$ cat src/rtl/wb_enclave_bridge.sv
// Wishbone slave between the management bus and the LWE enclave core:
// operand word packing, opcode handshake, result FIFO and status/pointer registers.
module wb_enclave_bridge #(
  parameter int unsigned DATA_WIDTH  = 128,
  parameter int unsigned ADDR_WIDTH  = 10,
  parameter logic [31:0] OPCODE_ADDR = 32'h3000_0000,
  parameter logic [31:0] DATA_ADDR   = 32'h2000_0000,
  parameter logic [31:0] OUTPUT_ADDR = 32'h1000_0000,
  parameter int unsigned RES_DEPTH   = 8
) (
  input  logic                  wb_clk_i,
  input  logic                  wb_rst_i,
  input  logic                  wbs_stb_i,
  input  logic                  wbs_cyc_i,
  input  logic                  wbs_we_i,
  input  logic [3:0]            wbs_sel_i,
  input  logic [31:0]           wbs_dat_i,
  input  logic [31:0]           wbs_adr_i,
  output logic                  wbs_ack_o,
  output logic [31:0]           wbs_dat_o,
  output logic                  mem_we_o,
  output logic [ADDR_WIDTH-1:0] mem_addr_o,
  output logic [DATA_WIDTH-1:0] mem_wdata_o,
  output logic                  opcode_valid_o,
  output logic [31:0]           opcode_o,
  input  logic                  opcode_ready_i,
  input  logic                  busy_i,
  input  logic                  res_valid_i,
  input  logic [31:0]           res_data_i,
  output logic                  res_ready_o
);

  localparam int unsigned WORDS = DATA_WIDTH / 32;
  localparam int unsigned LW    = (WORDS > 1) ? $clog2(WORDS) : 1;
  localparam int unsigned PW    = $clog2(RES_DEPTH);
  localparam int unsigned CW    = $clog2(RES_DEPTH + 1);
  localparam logic [31:0] STATUS_ADDR = OPCODE_ADDR + 32'd4;
  localparam logic [31:0] PTR_ADDR    = OPCODE_ADDR + 32'd8;

  logic [ADDR_WIDTH-1:0] ptr;
  logic [LW-1:0]         lane;
  logic [DATA_WIDTH-1:0] pack;
  logic [DATA_WIDTH-1:0] pack_merged;
  logic                  err_drop;
  logic                  err_underflow;
  logic [31:0]           fifo_mem [RES_DEPTH];
  logic [PW-1:0]         wr_ptr;
  logic [PW-1:0]         rd_ptr;
  logic [CW-1:0]         count;
  logic [CW-1:0]         count_next;
  logic [31:0]           status;
  logic [31:0]           rdata;

  logic acc, wr, rd, empty, full, push, pop;
  logic wr_data, wr_ptr_reg, wr_opc, wr_status, rd_out;
  logic set_drop, set_underflow;

  assign acc        = wbs_stb_i & wbs_cyc_i & ~wbs_ack_o;
  assign wr         = acc & wbs_we_i;
  assign rd         = acc & ~wbs_we_i;
  assign wr_data    = wr & (wbs_adr_i == DATA_ADDR);
  assign wr_ptr_reg = wr & (wbs_adr_i == PTR_ADDR);
  assign wr_opc     = wr & (wbs_adr_i == OPCODE_ADDR);
  assign wr_status  = wr & (wbs_adr_i == STATUS_ADDR);
  assign rd_out     = rd & (wbs_adr_i == OUTPUT_ADDR);

  assign empty         = (count == '0);
  assign full          = (count == CW'(RES_DEPTH));
  assign push          = res_valid_i & res_ready_o;
  assign pop           = rd_out & ~empty;
  assign set_underflow = rd_out & empty;
  assign set_drop      = wr_opc & opcode_valid_o;
  assign mem_addr_o    = ptr;

  assign status = {16'(ptr), 8'(count), 2'b00, err_underflow, err_drop,
                   full, empty, opcode_valid_o, busy_i};

  // Merge the selected byte lanes of the bus word into the current pack slice
  always_comb begin
    pack_merged = pack;
    for (int b = 0; b < 4; b++) begin
      if (wbs_sel_i[b]) pack_merged[32*int'(lane) + 8*b +: 8] = wbs_dat_i[8*b +: 8];
    end
  end

  always_comb begin
    count_next = count;
    if (push && !pop)      count_next = count + CW'(1);
    else if (!push && pop) count_next = count - CW'(1);
  end

  always_comb begin
    rdata = '0;
    if (wbs_adr_i == OPCODE_ADDR)      rdata = opcode_o;
    else if (wbs_adr_i == STATUS_ADDR) rdata = status;
    else if (wbs_adr_i == PTR_ADDR)    rdata = 32'(ptr);
    else if (wbs_adr_i == OUTPUT_ADDR) rdata = empty ? 32'h0 : fifo_mem[rd_ptr];
  end

  always_ff @(posedge wb_clk_i) begin
    if (push) fifo_mem[wr_ptr] <= res_data_i;
  end

  always_ff @(posedge wb_clk_i) begin
    if (wb_rst_i) begin
      wbs_ack_o      <= 1'b0;
      wbs_dat_o      <= '0;
      mem_we_o       <= 1'b0;
      mem_wdata_o    <= '0;
      opcode_valid_o <= 1'b0;
      opcode_o       <= '0;
      res_ready_o    <= 1'b0;
      ptr            <= '0;
      lane           <= '0;
      pack           <= '0;
      err_drop       <= 1'b0;
      err_underflow  <= 1'b0;
      wr_ptr         <= '0;
      rd_ptr         <= '0;
      count          <= '0;
    end else begin
      wbs_ack_o <= acc;
      wbs_dat_o <= rd ? rdata : 32'h0;
      mem_we_o  <= 1'b0;

      // Pointer advances after the cycle that presented it with the word
      if (mem_we_o) ptr <= ptr + ADDR_WIDTH'(1);

      if (wr_data) begin
        pack <= pack_merged;
        if (lane == LW'(WORDS - 1)) begin
          mem_we_o    <= 1'b1;
          mem_wdata_o <= pack_merged;
          lane        <= '0;
        end else begin
          lane <= lane + LW'(1);
        end
      end

      if (wr_ptr_reg) begin
        ptr  <= wbs_dat_i[ADDR_WIDTH-1:0];
        lane <= '0;
        pack <= '0;
      end

      if (opcode_valid_o && opcode_ready_i) opcode_valid_o <= 1'b0;
      if (wr_opc && !opcode_valid_o) begin
        opcode_o       <= wbs_dat_i;
        opcode_valid_o <= 1'b1;
      end

      err_drop      <= (err_drop & ~(wr_status & wbs_dat_i[4])) | set_drop;
      err_underflow <= (err_underflow & ~(wr_status & wbs_dat_i[5])) | set_underflow;

      if (push) wr_ptr <= wr_ptr + PW'(1);
      if (pop)  rd_ptr <= rd_ptr + PW'(1);
      count       <= count_next;
      res_ready_o <= (count_next != CW'(RES_DEPTH));
    end
  end

endmodule

$ cat config.mk
export PLATFORM = asap7
export DESIGN_NAME = wb_enclave_bridge
export DESIGN_NICKNAME = d
export VERILOG_FILES = /design/src/rtl/wb_enclave_bridge.sv
export SDC_FILE = /design/constraint.sdc
export NUM_CORES = 1
export LEC_CHECK = 0
export ABC_AREA = 1
export BUFFER_PORTS_ARGS = -buffer_cell BUFx2_ASAP7_75t_R
export CAP_MARGIN = 20
export CORE_ASPECT_RATIO = 0.6
export CORE_MARGIN = 3
export CORE_UTILIZATION = 50
export CORNER = BC
export CTS_CLUSTER_SIZE = 16
export DETAILED_ROUTE_END_ITERATION = 12
export GPL_ROUTABILITY_DRIVEN = 0
export PLACE_DENSITY = 0.71
export SYNTH_ARGS = -nofsm -noshare
export SYNTH_HDL_FRONTEND = slang
export SYNTH_SLANG_ARGS = --single-unit
$ cat constraint.sdc
# times in ps, capacitances in fF
create_clock -name wb_clk_i -period 290 [get_ports wb_clk_i]
set_input_delay 72.5 -clock wb_clk_i [delete_from_list [all_inputs] [get_ports wb_clk_i]]
set_output_delay 72.5 -clock wb_clk_i [all_outputs]
set_load 3 [all_outputs]
==> metrics.cfg <==
[sta]
setup_violations = 0
worst_clock_skew_ps = 8.51
tightestPinTransition_ps = 130
fmax_mhz = 3930
maxSlewViolCount = 0
finalCritPeriodShare = 0.877
slew_headroom = 0.593
hold_viol = 0
worst_slack_ps = 35.7
min_period_ps = 254
rsz0062_at_grt = no
tns_ps = 0

[finish]
drive_above_1_share = 0.323
nets = 3590
syn_to_final_growth_pct = 9.68
reg_top3 = fifo_mem (256), mem_wdata_o (128), pack (128)
largest_reg_flops = 256
antennaDiodeCount = 0
largest_register = fifo_mem

[grt]
grt_max_degree = 81
grt_pass1_wl_um = 16200
grt_pass1_vias = 26200
grt_overflow = 0
grt_use_total = 0.106

[pwr]
ir_drop_mv = 7.29
p_leak_nw = 311
p_per_area_nw_per_um2 = 14400

[critical_path]
end_kind = flip-flop
cp.arrival_ps = 312
cp-start-kind = flip-flop
required_ps = 348
path_class = reg -> reg
critPathMaxFanout = 27

[floorplan]
coreArea_um2 = 811
core.rowCount = 81
die_y_um = 28.3
dieArea_um2 = 1220
pin_count = 314
die_width_um = 43.1
start_util = 0.510

[yosys]
synth_common_cells = DFFHQNx1 (607), AO21x1 (489), OA21x2 (449), NAND2x1 (442), NOR2x1 (281)
ys_async_sr_fraction = 0
synth.top_cell.area_share = 0.428
yosysMostFrequentCell = DFFHQNx1
ys_seq_area_frac = 0.428
syn_nets = 3334
synth-main-ff-cell = DFFHQNx1
synth_area_leaders = DFFHQNx1 (43%), OA21x2 (11%), AO21x1 (10%)
synth_cell_types = 34
synth_area_um2 = 414
ys_ff_latch = 607
synthCells = 3226
yosys_warnings = 1
synth_top_cell_by_area = DFFHQNx1
synth.avg_cell_area_um2 = 0.128

[placed_design]
place_hpwl_um = 8350
io_buffers = 313
dp_slack_ps = 2.81

[clock_tree]
root_buffer = BUFx8
clockBufferDepth = 3
hold_buffers = 0
clk_pin_slew_worst_paths_ps = 13
cts_resized = 0
cts_setup_buffers = 0
cts.sinks = 607
clk_latency_ps = 78
cts_tree = built
htree_levels = 2
cts_buffers = 43

[outcome]
status = finished, final reports clean

[min_path]
holdCritPathClass = in -> reg

[drt]
post-route-drc-count = 0
drtPass1Iterations = 4
ant_nets = 0
drt_iter0_markers = 643
wl_per_cell_um = 3.04
vias = 29900
wl_um = 11200
routed_via_density = 8.11

[flow_run]
drv_cap = 0

## layout make-up
type                            count  area [µm²]
Clock buffer                       46        13.5
Clock inverter                      2       0.525
Fill cell                        4045         358
Inverter                          276        12.2
Multi-Input combinational cell   2118         207
Sequential cell                   607         177
Tap cell                          203        5.92
Timing Repair Buffer              436        37.3
## stage by stage
step           utilization  cell area, µm²  hold slack [ps]  std cells  power [mW]
3_5_place_dp         0.542             440             36.2       3640        4.14
5_1_grt              0.559             454             11.3       3688        6.66
6_report             0.559             454             16.1       3688        6.53
4_1_cts              0.559             454             9.92       3688        6.53
3_3_place_gp         0.542             440             36.4       3640        4.13
2_1_floorplan            -             414             35.1       3226        4.01
## metal layers
layer	track usage	routed length (µm)
M2	0.248	4110
M3	0.198	4950
M4	0.0377	1480
M5	0.0355	659
M6	0	3
M7	0.000778	9
## worst max-delay path, cell delays in order, from the launching register on
cell and delay (ps):
DFFHQNx1 64, NOR2x1 48, AND2x4 29, INVx6 11, BUFx6f 32, NOR2x1 13
AOI211x1 12
## cell usage in the layout, fill, tap and decap left out, types with 2 or more instances in the layout
master    instances
OA21x2          449
NOR3x1            3
NAND2x2          10
BUFx3            65
AOI21x1          74
NAND3x1           4
XOR2x2            9
BUFx2           314
AND3x1           30
DFFHQNx1        606
AO21x1          489
BUFx6f           58
OA211x2           8
BUFx16f          39
AND2x2          150
AOI22x1           7
OR4x1             2
BUFx8             5
OAI21x1          37
INVx1           271
NOR2x2            2
NOR2x1          280
NAND2x1         434
AO32x1           28
AND3x4            2
INVx2             4
AOI211x1         94
## where the power goes
part           leakage [nW]  switching, mW  internal, mW
registers              91.3         0.0914          3.38
clock network          13.9           1.16          1.33
logic                   206          0.267         0.306
## logic make-up (layout without fill, tap and decap cells)
group | Yosys count | in the layout | synth area share
AO/OA/AOI/OAI | 1187 | 1187 | 0.298
AND/OR/NAND/NOR | 922 | 922 | 0.197
flip-flops | 607 | 607 | 0.428
buffers and inverters | 501 | 760 | 0.0729
XOR/XNOR | 9 | 9 | 0.00349
## path summary, 6_finish.rpt
| check | cells past startpoint | start | end | slack (ps) |
|---|---|---|---|---|
| max | 6 | lane[0] | mem_wdata_o[16] | 36 |
| min | 2 | res_data_i[31] | fifo_mem[7][31] | 16 |
| max reg2reg | 6 | lane[0] | mem_wdata_o[16] | 36 |
| min reg2reg | 1 | mem_wdata_o[32] | mem_wdata_o[32] | 36 |
(Power assumes the default switching activity.)
